The PDK used here is IHP SG13G2 with a modified .lib file: the timing, capacitance and power values were changed, while the .lef, .gds and wire RC files are unchanged. All results below are for the modified .lib, and differ from what the original PDK gives.

[config.mk]
export PLATFORM = ihp-sg13g2
export DESIGN_NAME = fb_write_arbiter
export DESIGN_NICKNAME = d
export VERILOG_FILES = /design/src/rtl/fb_write_arbiter.sv
export SDC_FILE = /design/constraint.sdc
export NUM_CORES = 1
export LEC_CHECK = 0
export BUFFER_PORTS_ARGS = -buffer_cell sg13g2_buf_2
export CORE_ASPECT_RATIO = 1.4
export CORE_MARGIN = 20
export CORE_UTILIZATION = 49
export CTS_CLUSTER_DIAMETER = 60
export DETAILED_ROUTE_END_ITERATION = 6
export LIB_FILES = /design/modified/sg13g2_stdcell_typ_1p20V_25C.lib
export PLACE_DENSITY = 0.9
export SLEW_MARGIN = 30
export SYNTH_ARGS = -nofsm -noshare
export SYNTH_HDL_FRONTEND = slang
export SYNTH_SLANG_ARGS = --single-unit
export TNS_END_PERCENT = 1
[constraint.sdc]
create_clock -name pixclk -period 1.2 [get_ports pixclk]
set_input_delay 0.12 -clock pixclk [delete_from_list [all_inputs] [get_ports pixclk]]
set_output_delay 0.12 -clock pixclk [all_outputs]
set_load 0.01 [all_outputs]
[src/rtl/fb_write_arbiter.sv]
// fb_write_arbiter
// Arbitrates two pixel sources onto the write port of a double-buffered
// framebuffer. One requester owns a whole frame at a time; its pixels are
// written into the back page (~display_page). Once the frame's last pixel is
// written, the pages swap on the next scan-out vertical blank. An owner that
// stays idle for TIMEOUT consecutive grant cycles loses the grant.
//
// Ports:
//   pixclk, reset            clock, asynchronous active-high reset
//   reqN_valid/addr/rgb/last requester N pixel stream (N = 0, 1)
//   reqN_ready               requester N pixel accepted when valid
//   vblank                   one-cycle end-of-displayed-frame pulse
//   fb_we/fb_addr/fb_data    registered framebuffer write port
//   display_page             page currently scanned out
//   owner                    current/last granted requester
//   swap_pending             frame complete, waiting for vblank
//   swap_done                one-cycle pulse on page swap
//   abort                    one-cycle pulse on timeout revoke
module fb_write_arbiter #(
  parameter int ADDR_W  = 9,
  parameter int DATA_W  = 24,
  parameter int TIMEOUT = 1023
) (
  input  logic              pixclk,
  input  logic              reset,
  input  logic              req0_valid,
  input  logic [ADDR_W-1:0] req0_addr,
  input  logic [DATA_W-1:0] req0_rgb,
  input  logic              req0_last,
  output logic              req0_ready,
  input  logic              req1_valid,
  input  logic [ADDR_W-1:0] req1_addr,
  input  logic [DATA_W-1:0] req1_rgb,
  input  logic              req1_last,
  output logic              req1_ready,
  input  logic              vblank,
  output logic              fb_we,
  output logic [ADDR_W:0]   fb_addr,
  output logic [DATA_W-1:0] fb_data,
  output logic              display_page,
  output logic              owner,
  output logic              swap_pending,
  output logic              swap_done,
  output logic              abort
);

  // Counter only needs to count up to TIMEOUT-1; reaching that value on an
  // idle cycle is the TIMEOUT-th idle cycle.
  localparam int CNT_W = (TIMEOUT > 1) ? $clog2(TIMEOUT) : 1;
  localparam logic [CNT_W-1:0] CNT_LAST = CNT_W'((TIMEOUT > 0) ? TIMEOUT - 1 : 0);

  typedef enum logic [1:0] {IDLE, GRANT, WAIT_SWAP} state_t;

  state_t            state, state_next;
  logic              owner_next, page_next;
  logic [CNT_W-1:0]  cnt, cnt_next;
  logic              fb_we_next, swap_done_next, abort_next;
  logic [ADDR_W:0]   fb_addr_next;
  logic [DATA_W-1:0] fb_data_next;

  logic              sel_valid, sel_last, accept;
  logic [ADDR_W-1:0] sel_addr;
  logic [DATA_W-1:0] sel_rgb;

  assign req0_ready   = (state == GRANT) && !owner;
  assign req1_ready   = (state == GRANT) && owner;
  assign swap_pending = (state == WAIT_SWAP);

  assign sel_valid = owner ? req1_valid : req0_valid;
  assign sel_addr  = owner ? req1_addr  : req0_addr;
  assign sel_rgb   = owner ? req1_rgb   : req0_rgb;
  assign sel_last  = owner ? req1_last  : req0_last;
  assign accept    = (state == GRANT) && sel_valid;

  always_ff @(posedge pixclk or posedge reset) begin
    if (reset) begin
      state        <= IDLE;
      owner        <= 1'b1;
      display_page <= 1'b0;
      cnt          <= '0;
      fb_we        <= 1'b0;
      fb_addr      <= '0;
      fb_data      <= '0;
      swap_done    <= 1'b0;
      abort        <= 1'b0;
    end else begin
      state        <= state_next;
      owner        <= owner_next;
      display_page <= page_next;
      cnt          <= cnt_next;
      fb_we        <= fb_we_next;
      fb_addr      <= fb_addr_next;
      fb_data      <= fb_data_next;
      swap_done    <= swap_done_next;
      abort        <= abort_next;
    end
  end

  always_comb begin
    state_next     = state;
    owner_next     = owner;
    page_next      = display_page;
    cnt_next       = '0;
    fb_we_next     = 1'b0;
    fb_addr_next   = fb_addr;
    fb_data_next   = fb_data;
    swap_done_next = 1'b0;
    abort_next     = 1'b0;
    unique case (state)
      IDLE: begin
        // Tie goes to the requester that did not own the previous grant.
        if (req0_valid && req1_valid) begin
          owner_next = ~owner;
          state_next = GRANT;
        end else if (req0_valid) begin
          owner_next = 1'b0;
          state_next = GRANT;
        end else if (req1_valid) begin
          owner_next = 1'b1;
          state_next = GRANT;
        end
      end
      GRANT: begin
        if (accept) begin
          fb_we_next   = 1'b1;
          fb_addr_next = {~display_page, sel_addr};
          fb_data_next = sel_rgb;
          if (sel_last) state_next = WAIT_SWAP;
        end else if (TIMEOUT > 0) begin
          if (cnt == CNT_LAST) begin
            abort_next = 1'b1;
            state_next = IDLE;
          end else begin
            cnt_next = cnt + CNT_W'(1);
          end
        end
      end
      WAIT_SWAP: begin
        if (vblank) begin
          page_next      = ~display_page;
          swap_done_next = 1'b1;
          state_next     = IDLE;
        end
      end
      default: state_next = IDLE;
    endcase
  end

endmodule
[ihp-sg13g2_excerpts/config.mk]
# Some lines of ihp-sg13g2/config.mk
# A value set with ?= is a default, which the design's own settings replace.
export DONT_USE_CELLS += \
sg13g2_lgcp_1 \
sg13g2_sighold \
sg13g2_slgcp_1 \
sg13g2_dfrbp_2
export IO_PLACER_V ?= Metal2
export IO_PLACER_H ?= Metal3
export CORE_MARGIN ?= 17.5
export PLACE_DENSITY ?= 0.65
export MIN_ROUTING_LAYER    ?= Metal2
export MAX_ROUTING_LAYER    ?= Metal5
[ihp-sg13g2_excerpts/tech.lef]
# Some lines of ihp-sg13g2/lef/sg13g2_tech.lef
LAYER Metal1
  TYPE ROUTING ;
  DIRECTION HORIZONTAL ;
  PITCH 0.42 ;
  WIDTH 0.16 ;
END Metal1
LAYER Metal2
  TYPE ROUTING ;
  DIRECTION VERTICAL ;
  PITCH 0.48 ;
  WIDTH 0.20 ;
END Metal2
LAYER Metal3
  TYPE ROUTING ;
  DIRECTION HORIZONTAL ;
  PITCH 0.42 ;
  WIDTH 0.20 ;
END Metal3
LAYER Metal4
  TYPE ROUTING ;
  DIRECTION VERTICAL ;
  PITCH 0.48 ;
  WIDTH 0.20 ;
END Metal4
LAYER Metal5
  TYPE ROUTING ;
  DIRECTION HORIZONTAL ;
  PITCH 0.42 ;
  WIDTH 0.20 ;
END Metal5
# Some lines of ihp-sg13g2/lef/sg13g2_stdcell.lef
SITE CoreSite
  CLASS CORE ;
  SIZE 0.48 BY 3.78 ;
END CoreSite
[ihp-sg13g2_excerpts/setRC.tcl]
# Some lines of ihp-sg13g2/setRC.tcl
# kohm/um and pF/um, for estimates until the routed wires are extracted.
set_layer_rc -layer Metal2 -resistance 2.53519E-03 -capacitance 1.69121E-04
set_layer_rc -layer Metal3 -resistance 1.54329E-03 -capacitance 1.82832E-04
set_layer_rc -layer Metal4 -resistance 6.31424E-04 -capacitance 1.66454E-04
set_layer_rc -layer Metal5 -resistance 6.84051E-04 -capacitance 8.57431E-05
set_wire_rc -signal -resistance 2.07259E-03 -capacitance 1.73072E-04
set_wire_rc -clock -resistance 2.48603E-03 -capacitance 1.44812E-04
[ihp-sg13g2_excerpts/modified/cells.lib]
/* modified .lib: these are not the original PDK's values */
/* An excerpt, not the whole library; the values are the modified ones that the flow read. Cells:
   for some kinds of gate, the type with the most instances after synthesis of run 1. Some cells of
   the worst setup path after layout of run 1 are included. Delay tables are given for some arcs of
   that path, cut to the rows and columns near its slews and loads. Where several tables fit an
   arc's edges, the slowest sets its delay; tables that set no delay on this path are left out.
   Further tables are examples, with their first few index points only. Other cells, attributes and
   tables are omitted. */
/* /design/modified/sg13g2_stdcell_typ_1p20V_25C.lib (modified) */
library (sg13g2_stdcell_typ_1p20V_25C) {
  delay_model : table_lookup;
  capacitive_load_unit (1,pf);
  leakage_power_unit : "1pW";
  time_unit : "1ns";
  voltage_unit : "1V";
  nom_voltage : 1.2;
  power_lut_template (POWER_7x7ds1) {
    variable_1 : input_transition_time;
    variable_2 : total_output_net_capacitance;
  }
  lu_table_template (TIMING_DELAY_7x7ds1) {
    variable_1 : input_net_transition;
    variable_2 : total_output_net_capacitance;
  }
  power_lut_template (passive_POWER_7x1ds1) {
    variable_1 : input_transition_time;
  }
  cell (sg13g2_a21oi_1) {
    area : 9.072;
    cell_leakage_power : 64.1071;
    pin (Y) {
      direction : "output";
      function : "!((A1*A2)+B1)";
      timing () {
        related_pin : "B1";
        timing_sense : negative_unate;
        timing_type : combinational;
        when : "(A1 * !A2)";
        cell_rise (TIMING_DELAY_7x7ds1) {
          index_1 ("0.0186, 0.0966");
          index_2 ("0.001, 0.0234");
          values ( \
            "0.0522171, 0.209901", \
            "0.0843396, 0.25148" \
          );
        }
      }
    }
    pin (A1) {
      direction : "input";
      capacitance : 0.00235086;
    }
    pin (A2) {
      direction : "input";
      capacitance : 0.0023786;
    }
    pin (B1) {
      direction : "input";
      capacitance : 0.00224507;
    }
  }
  cell (sg13g2_and2_1) {
    area : 9.072;
    cell_leakage_power : 108.712;
    pin (X) {
      direction : "output";
      function : "(A*B)";
      timing () {
        related_pin : "A";
        timing_sense : positive_unate;
        timing_type : combinational;
        cell_rise (TIMING_DELAY_7x7ds1) {
          index_1 ("0.0186, 0.0966, 0.174");
          index_2 ("0.001, 0.0234, 0.039");
          values ( \
            "0.0576788, 0.117521, 0.155543", \
            "0.0856839, 0.146373, 0.184329", \
            "0.104062, 0.16547, 0.203622" \
          );
        }
      }
      internal_power () {
        related_pin : "B";
        rise_power (POWER_7x7ds1) {
          index_1 ("0.0186, 0.0966, 0.174");
          index_2 ("0.001, 0.0234");
          values ( \
            "0.00866145, 0.00910755", \
            "0.00838818, 0.00878753", \
            "0.0083384, 0.00867129" \
          );
        }
      }
    }
    pin (A) {
      direction : "input";
      capacitance : 0.0022883;
    }
    pin (B) {
      direction : "input";
      capacitance : 0.00228251;
    }
  }
  cell (sg13g2_buf_2) {
    area : 9.072;
    cell_leakage_power : 123.451;
    pin (X) {
      direction : "output";
      function : "A";
      timing () {
        related_pin : "A";
        timing_sense : positive_unate;
        timing_type : combinational;
        cell_fall (TIMING_DELAY_7x7ds1) {
          index_1 ("0.0186, 0.0966, 0.174");
          index_2 ("0.001, 0.0468");
          values ( \
            "0.066542, 0.133599", \
            "0.106088, 0.174562", \
            "0.132088, 0.202639" \
          );
        }
      }
    }
    pin (A) {
      direction : "input";
      capacitance : 0.00188587;
    }
  }
  cell (sg13g2_dfrbpq_1) {
    area : 48.9888;
    cell_leakage_power : 352.256;
    pin (Q) {
      direction : "output";
      function : "IQ";
    }
    pin (CLK) {
      direction : "input";
      capacitance : 0.00254811;
      internal_power () {
        rise_power (passive_POWER_7x1ds1) {
          index_1 ("0.0186, 0.0966");
          values ( \
            "0.0146922, 0.0141785" \
          );
        }
      }
    }
    pin (D) {
      direction : "input";
      capacitance : 0.00130605;
    }
    pin (RESET_B) {
      direction : "input";
      capacitance : 0.00467973;
    }
    ff (IQ,IQN) {
      clear : "RESET_B'";
      clocked_on : "CLK";
      next_state : "D";
    }
  }
  cell (sg13g2_dfrbpq_2) {
    area : 50.8032;
    pin (Q) {
      direction : "output";
      function : "IQ";
      timing () {
        related_pin : "CLK";
        timing_sense : non_unate;
        timing_type : rising_edge;
        cell_rise (TIMING_DELAY_7x7ds1) {
          index_1 ("0.0186, 0.0966");
          index_2 ("0.001, 0.0468");
          values ( \
            "0.23782, 0.339728", \
            "0.29114, 0.393035" \
          );
        }
      }
    }
    pin (CLK) {
      direction : "input";
      capacitance : 0.00255674;
    }
    pin (D) {
      direction : "input";
      capacitance : 0.00130942;
    }
    pin (RESET_B) {
      direction : "input";
      capacitance : 0.00472026;
    }
    ff (IQ,IQN) {
      clear : "RESET_B'";
      clocked_on : "CLK";
      next_state : "D";
    }
  }
  cell (sg13g2_inv_1) {
    area : 5.4432;
    cell_leakage_power : 47.2524;
    pin (Y) {
      direction : "output";
      function : "!(A)";
      timing () {
        related_pin : "A";
        timing_sense : negative_unate;
        timing_type : combinational;
        cell_rise (TIMING_DELAY_7x7ds1) {
          index_1 ("0.0186, 0.0966, 0.174");
          index_2 ("0.001, 0.0234");
          values ( \
            "0.01748, 0.0721624", \
            "0.0338584, 0.108272", \
            "0.0420404, 0.136876" \
          );
        }
      }
    }
    pin (A) {
      direction : "input";
      capacitance : 0.00197854;
    }
  }
  cell (sg13g2_mux2_1) {
    area : 18.144;
    cell_leakage_power : 169.974;
    pin (X) {
      direction : "output";
      function : "(!S*A0)+(S*A1)";
      timing () {
        related_pin : "S";
        timing_sense : negative_unate;
        timing_type : combinational;
        when : "(A0 * !A1)";
        cell_fall (TIMING_DELAY_7x7ds1) {
          index_1 ("0.0186, 0.0966");
          index_2 ("0.001, 0.0234");
          values ( \
            "0.20791, 0.307026", \
            "0.257988, 0.356995" \
          );
        }
      }
    }
    pin (A0) {
      direction : "input";
      capacitance : 0.00214102;
    }
    pin (A1) {
      direction : "input";
      capacitance : 0.00222115;
    }
    pin (S) {
      direction : "input";
      capacitance : 0.00388874;
    }
  }
  cell (sg13g2_nand2_1) {
    area : 7.2576;
    cell_leakage_power : 73.121;
    pin (Y) {
      direction : "output";
      function : "!(A*B)";
      timing () {
        related_pin : "A";
        timing_sense : negative_unate;
        timing_type : combinational;
        cell_rise (TIMING_DELAY_7x7ds1) {
          index_1 ("0.0186, 0.0966, 0.174");
          index_2 ("0.001, 0.0234");
          values ( \
            "0.022718, 0.0868603", \
            "0.0437056, 0.129513", \
            "0.0541793, 0.163308" \
          );
        }
      }
    }
    pin (A) {
      direction : "input";
      capacitance : 0.00210673;
    }
    pin (B) {
      direction : "input";
      capacitance : 0.00217403;
    }
  }
  cell (sg13g2_nor2_1) {
    area : 7.2576;
    cell_leakage_power : 57.2172;
    pin (Y) {
      direction : "output";
      function : "!(A+B)";
    }
    pin (A) {
      direction : "input";
      capacitance : 0.0026758;
    }
    pin (B) {
      direction : "input";
      capacitance : 0.00256877;
    }
  }
  cell (sg13g2_nor2b_1) {
    area : 9.072;
    pin (Y) {
      direction : "output";
      function : "!(A+!B_N)";
      timing () {
        related_pin : "A";
        timing_sense : negative_unate;
        timing_type : combinational;
        cell_rise (TIMING_DELAY_7x7ds1) {
          index_1 ("0.0186, 0.0966, 0.174");
          index_2 ("0.001, 0.0234, 0.039");
          values ( \
            "0.0374413, 0.178173, 0.273751", \
            "0.0617493, 0.215562, 0.311262", \
            "0.0748533, 0.25101, 0.34822" \
          );
        }
      }
    }
    pin (A) {
      direction : "input";
      capacitance : 0.00257266;
    }
    pin (B_N) {
      direction : "input";
      capacitance : 0.00199402;
    }
  }
  cell (sg13g2_o21ai_1) {
    area : 9.072;
    cell_leakage_power : 60.7872;
    pin (Y) {
      direction : "output";
      function : "!((A1+A2)*B1)";
      timing () {
        related_pin : "B1";
        timing_sense : negative_unate;
        timing_type : combinational;
        when : "(!A1 * A2)";
        cell_fall (TIMING_DELAY_7x7ds1) {
          index_1 ("0.0186, 0.0966, 0.174");
          index_2 ("0.001, 0.0234");
          values ( \
            "0.025342, 0.104099", \
            "0.0425945, 0.136871", \
            "0.0517559, 0.164886" \
          );
        }
      }
      internal_power () {
        related_pin : "B1";
        rise_power (POWER_7x7ds1) {
          index_1 ("0.0186, 0.0966, 0.174");
          index_2 ("0.001, 0.0234, 0.039");
          values ( \
            "0.00148448, 0.00193465, 0.00192797", \
            "0.00135005, 0.00172776, 0.00176192", \
            "0.00148002, 0.00160096, 0.00172048" \
          );
        }
      }
    }
    pin (A1) {
      direction : "input";
      capacitance : 0.00343898;
    }
    pin (A2) {
      direction : "input";
      capacitance : 0.00340741;
    }
    pin (B1) {
      direction : "input";
      capacitance : 0.00327382;
    }
  }
  cell (sg13g2_or3_2) {
    area : 14.5152;
    cell_leakage_power : 74.9694;
    pin (X) {
      direction : "output";
      function : "(A+B+C)";
      timing () {
        related_pin : "A";
        timing_sense : positive_unate;
        timing_type : combinational;
        cell_rise (TIMING_DELAY_7x7ds1) {
          index_1 ("0.0186, 0.0966, 0.174");
          index_2 ("0.001, 0.0468, 0.078");
          values ( \
            "0.0871284, 0.173307, 0.224702", \
            "0.138347, 0.225353, 0.276599", \
            "0.175043, 0.264421, 0.315519" \
          );
        }
      }
    }
    pin (A) {
      direction : "input";
      capacitance : 0.00227541;
    }
    pin (B) {
      direction : "input";
      capacitance : 0.00221896;
    }
    pin (C) {
      direction : "input";
      capacitance : 0.0021091;
    }
  }
  cell (sg13g2_xor2_1) {
    area : 14.5152;
    cell_leakage_power : 109.042;
    pin (X) {
      direction : "output";
      function : "(A^B)";
      timing () {
        related_pin : "A";
        timing_sense : non_unate;
        timing_type : combinational;
        cell_rise (TIMING_DELAY_7x7ds1) {
          index_1 ("0.0186, 0.0966, 0.174");
          index_2 ("0.001, 0.0234");
          values ( \
            "0.0722332, 0.23452", \
            "0.107428, 0.275233", \
            "0.128965, 0.309505" \
          );
        }
      }
    }
    pin (A) {
      direction : "input";
      capacitance : 0.00574527;
    }
    pin (B) {
      direction : "input";
      capacitance : 0.00513561;
    }
  }
}
Results with the modified .lib:
* Word-level counts from Yosys, hierarchy flattened
Index checks and enable logic that the tools add are counted.
** Cells by class
- Bitwise operators :: 2
- Reductions and logical operators :: 11
- Eq/ne operators :: 7
- $add $sub $neg :: 1
- Mux-type cells :: 25
** Operators by type and width (count)
- 10-bit two-way mux :: 3
- 24-bit two-way mux :: 1
- 2-bit two-way mux :: 7
- 1-bit two-way mux :: 12
- 10-bit by 1-bit adder with 10-bit output, second input constant :: 1
- 10-bit equality test, second input constant :: 1
- 9-bit two-way mux :: 1
- 2-bit case mux with 3 select lines :: 1
- 2-bit AND reduction :: 3
- 1-bit logical AND :: 4
- 4-bit != test, second input constant :: 1
- 4-bit AND reduction :: 1
- 3-bit by 2-bit != test with 1-bit output, second input constant :: 1
- 3-bit != test, second input constant :: 1
- 3-bit nonzero test :: 1
- 2-bit by 1-bit equality test with 1-bit output, second input constant :: 1
- 2-bit equality test, second input constant :: 1
- 2-bit zero test :: 1
- 2-bit != test, second input constant :: 1
- 1-bit inverter :: 2
- 1-bit zero test :: 1
** Storage, ports and cells
- Register bits :: 51
- Logic and storage cells :: 55
- Bits of input ports :: 73
- Output and inout bits :: 42

* Longest topological paths before layout
Gate-level depths: netlist of run 1.
- Depth after elaboration :: 4
- Gate-level depth with buffers :: 6
- Depth with buffers taken out :: 5

* Worst setup path after synthesis of run 1
Ideal clock, no wire load.
- Kind :: reg-to-reg
- Start point :: reg cnt[1]
- End point :: reg state[0]
- Required time :: 1023 ps
- Slack :: 139 ps
- Buffers on the path :: 1
- Clock period less this slack :: 1061 ps
- Stages on the path, launching flop included :: 6
- Arrival :: 883 ps
- Path through :: dfrbpq_1 > nand4_1 > or3_1 > o21ai_1 > buf_8 > nand3_1
** Between the ends
- Longest elaborated chain between the ends :: 3
** RTL lines
- from (decl) :: line 56 : logic [CNT_W-1:0] cnt, cnt_next;
- from (signal assigned) :: line 90 : cnt <= cnt_next;
- 10-bit equality test :: line 130 : if (cnt == CNT_LAST) begin
- 3-bit by 2-bit != test with 1-bit output (no line)
- 4-bit AND reduction (no line)
- to (signal assigned) :: line 87 : state <= state_next;
- to (decl) :: line 54 : state_t state, state_next;
No other way between the ends.
A chain may end at the register's enable or synchronous reset.

* Worst setup path in the final report of run 1
- Start point :: reg owner
- End point :: reg cnt[7]
** Between the ends
- Longest elaborated chain between the ends :: 4
** RTL lines
- from (decl) :: line 41 : output logic owner,
- from (signal assigned) :: line 88 : owner <= owner_next;
- 1-bit two-way mux :: line 69 : assign sel_valid = owner ? req1_valid : req0_valid;
- 1-bit logical AND :: line 73 : assign accept = (state == GRANT) && sel_valid;
- 10-bit two-way mux :: line 124 : if (accept) begin
- 10-bit two-way mux :: line 109 : unique case (state)
- via cnt_next[7] :: line 56
The timed path passes the listed nets, and every way through them passes these cells.

* The excerpt's cells in the synthesized netlist of run 1
** Instances and area
- dfrbpq_1 :: count 51, total area 2498.4 um^2
- o21ai_1 :: count 39, total area 353.8 um^2
- nand2_1 :: count 39, total area 283.0 um^2
- and2_1 :: count 38, total area 344.7 um^2
- a21oi_1 :: count 37, total area 335.7 um^2
- nor2_1 :: count 9, total area 65.3 um^2
- buf_2 :: count 8, total area 72.6 um^2
- inv_1 :: count 6, total area 32.7 um^2
- xor2_1 :: count 5, total area 72.6 um^2
- nor2b_1 :: count 3, total area 27.2 um^2
- mux2_1 :: count 1, total area 18.1 um^2
- or3_2 :: count 1, total area 14.5 um^2
- types not in the excerpt (10) :: count 27, total area 304.8 um^2
- all cells :: count 264, total area 4423.5 um^2

* Slew, load and delay along the final worst setup path of run 1
Loads are pin plus wire capacitance. Wire resistance can move a delay away from a plain table lookup.
** Start of the path
- Kind :: reg-to-reg
- Launch clock arrival :: 0.2514 ns
** Arcs
- dfrbpq_2 :: arc CLK->Q, transitions rise->rise, input wire delay 0.0000 ns, input transition 0.0561 ns, fanout 2, output load 0.0099 pF, arc delay 0.2832 ns
- mux2_1 :: arc S->X, transitions rise->fall, input wire delay 0.0001 ns, input transition 0.0491 ns, fanout 2, output load 0.0074 pF, arc delay 0.2559 ns
- buf_1 :: arc A->X, transitions fall->fall, input wire delay 0.0000 ns, input transition 0.0693 ns, fanout 1, output load 0.0040 pF, arc delay 0.0889 ns
- nor2b_1 :: arc A->Y, transitions fall->rise, input wire delay 0.0000 ns, input transition 0.0263 ns, fanout 2, output load 0.0078 pF, arc delay 0.0832 ns
- o21ai_1 :: arc B1->Y, transitions rise->fall, input wire delay 0.0001 ns, input transition 0.0861 ns, fanout 2, output load 0.0103 pF, arc delay 0.0785 ns
- buf_2 :: arc A->X, transitions fall->fall, input wire delay 0.0001 ns, input transition 0.0662 ns, fanout 5, output load 0.0215 pF, arc delay 0.1210 ns
- a21oi_1 :: arc B1->Y, transitions fall->rise, input wire delay 0.0002 ns, input transition 0.0497 ns, fanout 1, output load 0.0059 pF, arc delay 0.1000 ns
** At the end point
- Arrival :: 1.2628 ns
- Required time :: 1.2664 ns
- Slack :: 0.0036 ns

Results with the modified .lib:
==> run_results.csv, run 1 <==
group,metric,value,unit
status,status,"completed",
synthesis,ys_ff_latch,51,
sta,fmax,0.8358,GHz
worst_setup_path,required,1.27,ns
clock_network,clock-sinks,51,
detailed_routing,metal2_length,6165,µm
synthesis,ys.flop_type,"dfrbpq_1",
worst_hold_path,min_path_cells,2,
clock_network,clkSlewWorstSetupHoldPaths,0.06,ns
final_layout,antenna_cells,0,
floorplan,dieArea,18340,µm²
clock_network,htreeDepth,3,
worst_setup_path,crit_path_end,"cnt[7]$_DFF_PP0_",
sta,fin_ws,0.003566,ns
final_layout,nets,489,
floorplan,die_y,152.4,µm
detailed_routing,wl_metal4,265,µm
detailed_routing,routed-wl-metal3,4125,µm
worst_setup_path,reg2regPathDepth,6,
floorplan,num_rows,29,
synthesis,synthesis.area,4424,µm²
synthesis,ys_types,22,
detailed_routing,dr_total_vias,2269,
place,placed_cells,403,
final_layout,area_growth,33.06,%
sta,report.final.hold_viol_count,0,
global_routing,grt_first_pass_wirelength,15830,µm
global_routing,antenna_found_initial,0,
detailed_routing,drt.antenna.violating_nets,0,
place,dpl.hpwl,8809,µm
synthesis,synthCells,264,
detailed_routing,viasPerCell,5.415,
synthesis,yosysSeqAreaShare,56.48,%
clock_network,clk_path_buf_depth,2,
worst_setup_path,endpoint_kind,"flip-flop",
detailed_routing,routedWlPerCell,25.19,µm
worst_setup_path,rr_startpoint,"owner$_DFFE_PP1P_",
place,io_buffer_count,114,
global_routing,grt-ovfl-total,0,
sta,drv_fanout,0,
sta,drv_slew,0,
sta,rsz0062_at_grt,"yes",
detailed_routing,totalWireLength,10560,µm
final_layout,stdcell_area,5886,µm²
detailed_routing,drt_iter0_drc,56,
final_layout,drive_gt1_share,38.42,%
sta,setup_tns,0,ns
floorplan,initial_core_util,50.64,%
power,powerDensity,1290,nW/µm²
sta,fin_worst_skew,0.009603,ns
sta,tightest_slew,0.2165,ns
global_routing,grt_pass1_vias,2278,
worst_setup_path,worstSetupStartpointType,"flip-flop",
final_layout,instances_no_fill,419,
sta,slew_headroom,91.37,%
power,power_leakage,128.5,nW
job,maxCapViolCount,0,
clock_network,cts_tree,"built",
clock_network,cts_made_buffers,9,
synthesis,syn_area_per_cell,16.76,µm²
detailed_routing,dr.pass1.iters,4,
worst_hold_path,min_path_type,"in -> reg",
worst_setup_path,r2r_setup_slack,0.004,ns
power,peakVddDrop,0.01727,V
worst_setup_path,crit_type,"reg -> reg",
worst_setup_path,r2r-end,"cnt[7]$_DFF_PP0_",
floorplan,boundaryPins,115,
detailed_routing,route.detailed.drc,0,
synthesis,ys_warn_count,1,
synthesis,synth_nets,337,
sta,fin_crit_sh,99.70,%
global_routing,grt_max_degree,9,
global_routing,track_usage,7.996,%
worst_setup_path,startpoint,"owner$_DFFE_PP1P_",
place,place_ws,0.002331,ns
clock_network,ctsRootBufferMaster,"buf_4",
clock_network,hold_buffers,0,
worst_setup_path,critPathMaxFanout,5,
floorplan,fp.coreArea,8735,µm²
worst_setup_path,cp.arrival,1.26,ns
sta,setup_violations,0,
floorplan,tap-cell-count,0,
clock_network,clk_latency,0.25,ns
place,gp_congestion,0.5801,
floorplan,die_x,120.3,µm
sta,period_needed,1.196,ns
place,dpl_cell_area,5594,µm²
[power breakdown]
part / total, W / switching [W] / internal [W]
logic: 0.00229 / 0.00112 / 0.00117
registers: 0.00442 / 0.000192 / 0.00423
clock network: 0.000880 / 0.000341 / 0.000539
[layer usage]
metal   track usage (%)  share of wire, %  up-vias
Metal1                -                 -     1231
Metal2            21.95                58      996
Metal3            11.21                39       42
Metal4                0               2.5        0
Metal5                0                 0        -
[worst max-delay path, cell delays in order (launching register included)]
cell	delay [ns]
dfrbpq_2	0.28
mux2_1	0.26
buf_1	0.09
nor2b_1	0.08
o21ai_1	0.08
buf_2	0.12
a21oi_1	0.10
[through the flow]
stage / util [%] / power (W) / hold WS [ns]
after detailed placement: 64.04 / 0.006645 / 0.3161
after CTS: 66.58 / 0.007537 / 0.05591
after global placement: 64.04 / 0.006538 / 0.3111
after floorplan: - / 0.005663 / 0.2311
final: 67.39 / 0.007593 / 0.06633
after global routing: 67.39 / 0.007937 / 0.04333
[synthesized netlist by cell type, types with 3 or more instances]
cell      instances  area, µm²
nand2_1          39      283.0
and2_1           38      344.7
nor2_1            9      65.32
xor2_1            5      72.58
nor2b_1           3      27.22
o21ai_1          39      353.8
buf_1             6      43.55
inv_1             6      32.66
nor3_1            3      27.22
a21oi_1          37      335.7
nand3_1           5      45.36
buf_2             8      72.58
buf_8             3      70.76
dfrbpq_1         51       2498
nand4_1           3      32.66
[repair_timing]
action	in CTS	in global routing
pin swaps	0	1
setup buffers	0	2
endpoints found under the setup margin	22	46
resized for setup	9	18
[layout by cell type (no fill, tap or decap), types with 9 or more instances in the layout]
master,netlist,layout
a21oi_1,37,37
and2_1,38,38
buf_1,6,19
buf_2,8,134
buf_4,0,19
dfrbpq_1,51,47
nand2_1,39,39
nor2_1,9,9
o21ai_1,39,39
[worst min-delay path by stage]
stage | start | to | slack, ns
floorplan | vblank | swap_done$_DFF_PP0_ | 0.23
global placement | vblank | swap_done$_DFF_PP0_ | 0.31
detailed placement | vblank | swap_done$_DFF_PP0_ | 0.32
CTS | vblank | swap_done$_DFF_PP0_ | 0.06
global route | vblank | swap_done$_DFF_PP0_ | 0.04
finish | vblank | swap_done$_DFF_PP0_ | 0.07
[logic make-up (layout without fill, tap and decap cells)]
group	after synthesis	count (layout)	synth area share [%]
XOR/XNOR	7	7	2.297
multiplexers	1	1	0.4102
buffers and inverters	23	178	4.963
flip-flops	51	51	56.48
AND/OR/NAND/NOR	105	105	20.02
AO/OA/AOI/OAI	77	77	15.83
[area by class of cell]
type / instances / area [µm²]
fillers: 421 / 2849
clock buffers: 14 / 203.2
multi-input cells: 190 / 1716
flip-flops and latches: 51 / 2506
repair buffers: 158 / 1426
inverters: 6 / 34.47
[state kept, by name (all words and copies together), names as in the netlist]
name,cells
abort,1
cnt,10
display_page,1
fb_addr,10
fb_data,24
fb_we,1
owner,1
state,2
swap_done,1
Note: power is estimated with default switching activity, not from simulation.
==> inputs of run 2 (changes only) <==
--- a/config.mk
+++ b/config.mk
@@ -13,6 +13,7 @@
 export DETAILED_ROUTE_END_ITERATION = 6
 export LIB_FILES = /design/modified/sg13g2_stdcell_typ_1p20V_25C.lib
 export PLACE_DENSITY = 0.9
+export SETUP_SLACK_MARGIN = 0.02
 export SLEW_MARGIN = 30
 export SYNTH_ARGS = -nofsm -noshare
 export SYNTH_HDL_FRONTEND = slang
Results with the modified .lib:
==> run_results.csv, run 2 (same netlist as run 1, synthesis figures left out) <==
group,metric,value,unit
clock_network,ctsRootBufferMaster,"buf_4",
detailed_routing,drt.antenna.violating_nets,0,
detailed_routing,route.detailed.drc,0,
clock_network,clkSlewWorstSetupHoldPaths,0.06,ns
place,dpl.hpwl,8809,µm
worst_setup_path,rr_startpoint,"cnt[7]$_DFF_PP0_",
sta,rsz0062_at_grt,"yes",
clock_network,cts_tree,"built",
worst_hold_path,min_path_type,"in -> reg",
final_layout,fill_cells,417,
clock_network,clk_path_buf_depth,2,
detailed_routing,viasPerCell,5.454,
global_routing,gr-usage-metal2,21.98,%
final_layout,area_growth,33.96,%
job,maxCapViolCount,0,
global_routing,metal3_usage,11.21,%
worst_setup_path,required,1.28,ns
sta,setup_violations,0,
final_layout,stdcell_area,5926,µm²
floorplan,boundaryPins,115,
detailed_routing,routedWlPerCell,25.26,µm
worst_setup_path,cp.arrival,1.26,ns
place,dpl_cell_area,5594,µm²
place,gp_congestion,0.5801,
final_layout,drive_gt1_share,40.38,%
floorplan,fp.coreArea,8735,µm²
sta,report.final.hold_viol_count,0,
final_layout,largest_register_ffs,24,
place,io_buffer_count,114,
sta,fin_crit_sh,98.23,%
sta,slew_headroom,91.33,%
worst_setup_path,r2r_setup_slack,0.02,ns
worst_setup_path,startpoint,"cnt[7]$_DFF_PP0_",
power,powerDensity,1286,nW/µm²
clock_network,htreeDepth,3,
floorplan,dieArea,18340,µm²
floorplan,initial_core_util,50.64,%
clock_network,clock-sinks,51,
global_routing,grt_pass1_vias,2278,
sta,tightest_slew,0.2175,ns
global_routing,track_usage,8.002,%
floorplan,die_x,120.3,µm
global_routing,grt-ovfl-total,0,
worst_setup_path,reg2regPathDepth,5,
place,placed_cells,403,
sta,period_needed,1.179,ns
detailed_routing,dr_total_vias,2296,
sta,fmax,0.8484,GHz
power,power_leakage,127.8,nW
worst_setup_path,crit_path_end,"state[0]$_DFFE_PP0P_",
worst_setup_path,endpoint_kind,"flip-flop",
global_routing,antenna_found_initial,0,
detailed_routing,totalWireLength,10640,µm
final_layout,antenna_cells,0,
final_layout,instances_no_fill,421,
detailed_routing,drt_iter0_drc,60,
worst_setup_path,crit_type,"reg -> reg",
sta,drv_fanout,0,
power,peakVddDrop,0.01727,V
clock_network,clk_latency,0.25,ns
floorplan,tap-cell-count,0,
floorplan,num_rows,29,
final_layout,max_flop_register,"fb_data",
detailed_routing,dr.pass1.iters,4,
final_layout,nets,491,
floorplan,die_y,152.4,µm
sta,fin_worst_skew,0.01046,ns
status,status,"completed",
final_layout,reg_top3,"fb_data: 24 flops, cnt: 10 flops, fb_addr: 10 flops",
global_routing,grt_max_degree,9,
final_layout,final_common_cell,"buf_2",
worst_setup_path,critPathMaxFanout,5,
worst_setup_path,worstSetupStartpointType,"flip-flop",
clock_network,cts_made_buffers,9,
final_layout,mostFrequentLayoutCells,"buf_2, dfrbpq_1, nand2_1, o21ai_1, and2_1",
sta,drv_slew,0,
sta,fin_ws,0.02127,ns
global_routing,grtUsagemetal4,0,%
global_routing,grt_first_pass_wirelength,15830,µm
place,place_ws,0.002331,ns
worst_setup_path,r2r-end,"state[0]$_DFFE_PP0P_",
global_routing,busiest_layer,"Metal2",
run 2: cell count changes in the layout (fill, tap and decap cells not counted), sizes merged:
cell  change
buf       +2
run 2: worst min-delay path by stage:
stage / from / endpoint / cells past startpoint
4_1_cts: vblank / swap_done$_DFF_PP0_ / 2
3_5_place_dp: vblank / swap_done$_DFF_PP0_ / 2
2_1_floorplan: vblank / swap_done$_DFF_PP0_ / 1
6_report: vblank / swap_done$_DFF_PP0_ / 2
5_1_grt: vblank / swap_done$_DFF_PP0_ / 2
3_3_place_gp: vblank / swap_done$_DFF_PP0_ / 2
run 2: report_power, final:
group	internal (W)	switching (W)
Sequential	0.00423	0.000193
Combinational	0.00119	0.00114
Clock	0.000539	0.000340
Total	0.00595	0.00167
run 2: what timing repair did:
| action | 4_1_cts | 5_1_grt |
|---|---|---|
| gates resized for setup | 15 | 21 |
| endpoints found under the hold margin | 0 | 0 |
| pin swaps | 0 | 4 |
| setup endpoints to repair | 34 | 46 |
| setup buffers | 0 | 4 |
| hold buffers | 0 | 0 |
| cloned | 0 | 0 |
run 2: final cells by class:
type	instances	area [µm²]	share of cell area, %
clock buffers	14	203.2	3.429
repair buffers	160	1444	24.37
multi-input cells	190	1735	29.27
inverters	6	34.47	0.5818
flip-flops and latches	51	2509	42.35
run 2: critical path, stage by stage, from the launching register on:
cell,delay [ns]
dfrbpq_2,0.30
nand4_1,0.15
or3_1,0.22
o21ai_1,0.13
buf_2,0.15
nand3_1,0.06
run 2: layer usage:
layer	part of all wire [%]	vias to the layer above	wire length [µm]
Metal1	-	1234	-
Metal2	59	1007	6262
Metal3	38	55	4085
Metal4	2.7	0	286
Metal5	0	-	0
run 2: metrics by stage:
step	setup TNS, ns	util, %	total power (W)	hold WS, ns
after floorplan	0	-	0.005663	0.2311
after global placement	0	64.04	0.006538	0.3111
after detailed placement	0	64.04	0.006645	0.3161
after CTS	0	66.83	0.007575	0.05591
after global routing	-0.2283	67.84	0.007966	0.04333
final	0	67.84	0.007622	0.06758
==> inputs of run 3 (changes only) <==
--- a/config.mk
+++ b/config.mk
@@ -6,7 +6,6 @@
 export NUM_CORES = 1
 export LEC_CHECK = 0
 export BUFFER_PORTS_ARGS = -buffer_cell sg13g2_buf_2
-export CORE_ASPECT_RATIO = 1.4
 export CORE_MARGIN = 20
 export CORE_UTILIZATION = 49
 export CTS_CLUSTER_DIAMETER = 60
@@ -14,6 +13,7 @@
 export LIB_FILES = /design/modified/sg13g2_stdcell_typ_1p20V_25C.lib
 export PLACE_DENSITY = 0.9
 export SETUP_SLACK_MARGIN = 0.02
+export SKIP_LAST_GASP = 1
 export SLEW_MARGIN = 30
 export SYNTH_ARGS = -nofsm -noshare
 export SYNTH_HDL_FRONTEND = slang
Results with the modified .lib:
==> run_results.csv, run 3 (same netlist as run 1, synthesis figures left out) <==
group,metric,value,unit
power,netSwitchingFraction,21.77,%
clock_network,clk_path_buf_depth,2,
sta,fin_worst_skew,0.006259,ns
worst_setup_path,endpoint_kind,"flip-flop",
detailed_routing,viasPerCell,5.478,
sta,tightest_slew,0.1856,ns
clock_network,cts_setup_buffers,0,
worst_setup_path,critPathMaxFanout,8,
power,internal_power,0.005943,W
global_routing,track_usage,8.244,%
worst_setup_path,cp.arrival,1.18,ns
clock_network,clk_latency,0.24,ns
power,power_leakage,122.7,nW
place,dpl.hpwl,9150,µm
floorplan,fp.coreArea,8578,µm²
worst_hold_path,min_path_type,"in -> reg",
floorplan,dieArea,18230,µm²
power,combPwrFrac,30.6,%
final_layout,antenna_cells,0,
final_layout,utilization,68.87,%
global_routing,antenna_found_initial,0,
detailed_routing,routed-wl-metal3,4245,µm
detailed_routing,route.detailed.drc,0,
worst_setup_path,crit_type,"reg -> reg",
global_routing,grt-ovfl-total,0,
worst_hold_path,min_to,"swap_done$_DFF_PP0_",
sta,drv_fanout,0,
floorplan,boundaryPins,115,
detailed_routing,metal2_length,6252,µm
detailed_routing,routedWlPerCell,25.40,µm
clock_network,cts_made_buffers,9,
sta,drv_slew,0,
final_layout,instances_no_fill,423,
final_layout,final_common_cell,"buf_2",
final_layout,max_flop_register,"fb_data",
final_layout,reg_top3,"fb_data: 24 flops, cnt: 10 flops, fb_addr: 10 flops",
clock_network,htreeDepth,3,
global_routing,grt_max_degree,9,
job,maxCapViolCount,0,
clock_network,clock-sinks,51,
worst_hold_path,hp-start,"vblank",
detailed_routing,dr_total_vias,2317,
power,powerDensity,1286,nW/µm²
place,io_buffer_count,114,
detailed_routing,totalWireLength,10740,µm
sta,fin_crit_sh,94.09,%
detailed_routing,dr.pass1.iters,4,
floorplan,die_x,135.0,µm
place,gp_congestion,0.5778,
worst_setup_path,reg2regPathDepth,6,
final_layout,nets,493,
global_routing,grt_first_pass_wirelength,16250,µm
detailed_routing,drt.antenna.violating_nets,0,
worst_setup_path,worstSetupStartpointType,"flip-flop",
clock_network,clkSlewWorstSetupHoldPaths,0.05,ns
place,placed_cells,409,
worst_hold_path,min_path_cells,2,
worst_setup_path,r2r_setup_slack,0.07,ns
floorplan,num_rows,24,
detailed_routing,drt_iter0_drc,76,
worst_setup_path,r2r-end,"fb_data[21]$_DFFE_PP0P_",
clock_network,hold_buffers,0,
power,switching_power,0.001654,W
worst_setup_path,required,1.25,ns
global_routing,grt_pass1_vias,2437,
final_layout,area_growth,33.55,%
detailed_routing,wl_metal4,231,µm
sta,fmax,0.8857,GHz
sta,setup_violations,0,
power,power_frac_seq,58.2,%
floorplan,die_y,135.0,µm
clock_network,cts_tree,"built",
sta,rsz0062_at_grt,"yes",
worst_setup_path,rr_startpoint,"owner$_DFFE_PP1P_",
sta,report.final.hold_viol_count,0,
clock_network,ctsRootBufferMaster,"buf_4",
final_layout,mostFrequentLayoutCells,"buf_2, dfrbpq_1, nand2_1, o21ai_1, and2_1",
sta,period_needed,1.129,ns
sta,slew_headroom,92.60,%
floorplan,initial_core_util,51.57,%
final_layout,drive_gt1_share,36.64,%
floorplan,tap-cell-count,0,
power,p_clk_share,11.3,%
status,status,"completed",
final_layout,largest_register_ffs,24,
power,peakVddDrop,0.01605,V
## run 3: how the worst max path moves through the flow
stage,from,to,depth (start not counted)
floorplan,reset,abort$_DFF_PP0_,1
global placement,state[0]$_DFFE_PP0P_,cnt[4]$_DFF_PP0_,5
finish,owner$_DFFE_PP1P_,fb_data[21]$_DFFE_PP0P_,6
detailed placement,owner$_DFFE_PP1P_,fb_data[21]$_DFFE_PP0P_,6
global route,owner$_DFFE_PP1P_,req0_ready,4
CTS,owner$_DFFE_PP1P_,fb_data[19]$_DFFE_PP0P_,6
## run 3: metal layers
| layer | vias to the layer above | share of wire, % | track usage (%) |
|---|---|---|---|
| Metal1 | 1238 | - | - |
| Metal2 | 1028 | 58 | 22.40 |
| Metal3 | 49 | 40 | 11.90 |
| Metal4 | 2 | 2.2 | 0 |
| Metal5 | - | 0.12 | 0 |
## run 3: worst max-delay path: stages (launching register included)
cell,delay (ns)
dfrbpq_1,0.27
mux2_1,0.26
nand2_1,0.05
buf_4,0.12
buf_4,0.13
nand2_1,0.07
o21ai_1,0.05
## run 3: what timing repair did
action                                  CTS  global route
pin swaps                                 0             0
resized for setup                         1            17
endpoints found under the setup margin    1            47
hold endpoints to repair                  0             0
## run 3: power by group through the flow
| stage | Combinational (W) | Clock, W | Sequential, W |
|---|---|---|---|
| 2_1_floorplan | 0.00114 | 0 | 0.00453 |
| 3_3_place_gp | 0.00212 | 0 | 0.00443 |
| 3_5_place_dp | 0.00221 | 0 | 0.00447 |
| 4_1_cts | 0.00222 | 0.000878 | 0.00442 |
| 5_1_grt | 0.00255 | 0.000946 | 0.00446 |
| 6_report | 0.00232 | 0.000855 | 0.00442 |
## run 3: layout make-up
class | count | area, µm²
fillers | 420 | 2671
flip-flops and latches | 51 | 2500
clock buffers | 14 | 203.2
repair buffers | 162 | 1462
multi-input cells | 190 | 1709
inverters | 6 | 32.66
## run 3: per-stage QoR
stage / worst slack, ns / hold WS [ns] / cell area [µm²] / setup TNS [ns] / total power, W
final: 0.07093 / 0.05799 / 5908 / 0 / 0.007596
after global routing: -0.004900 / 0.02674 / 5908 / -0.004900 / 0.007960
after CTS: 0.03023 / 0.04288 / 5848 / 0 / 0.007523
after detailed placement: 0.06886 / 0.3098 / 5643 / 0 / 0.006678
after global placement: 0.08628 / 0.3069 / 5643 / 0 / 0.006556
after floorplan: 0.04065 / 0.2311 / 4424 / 0 / 0.005663
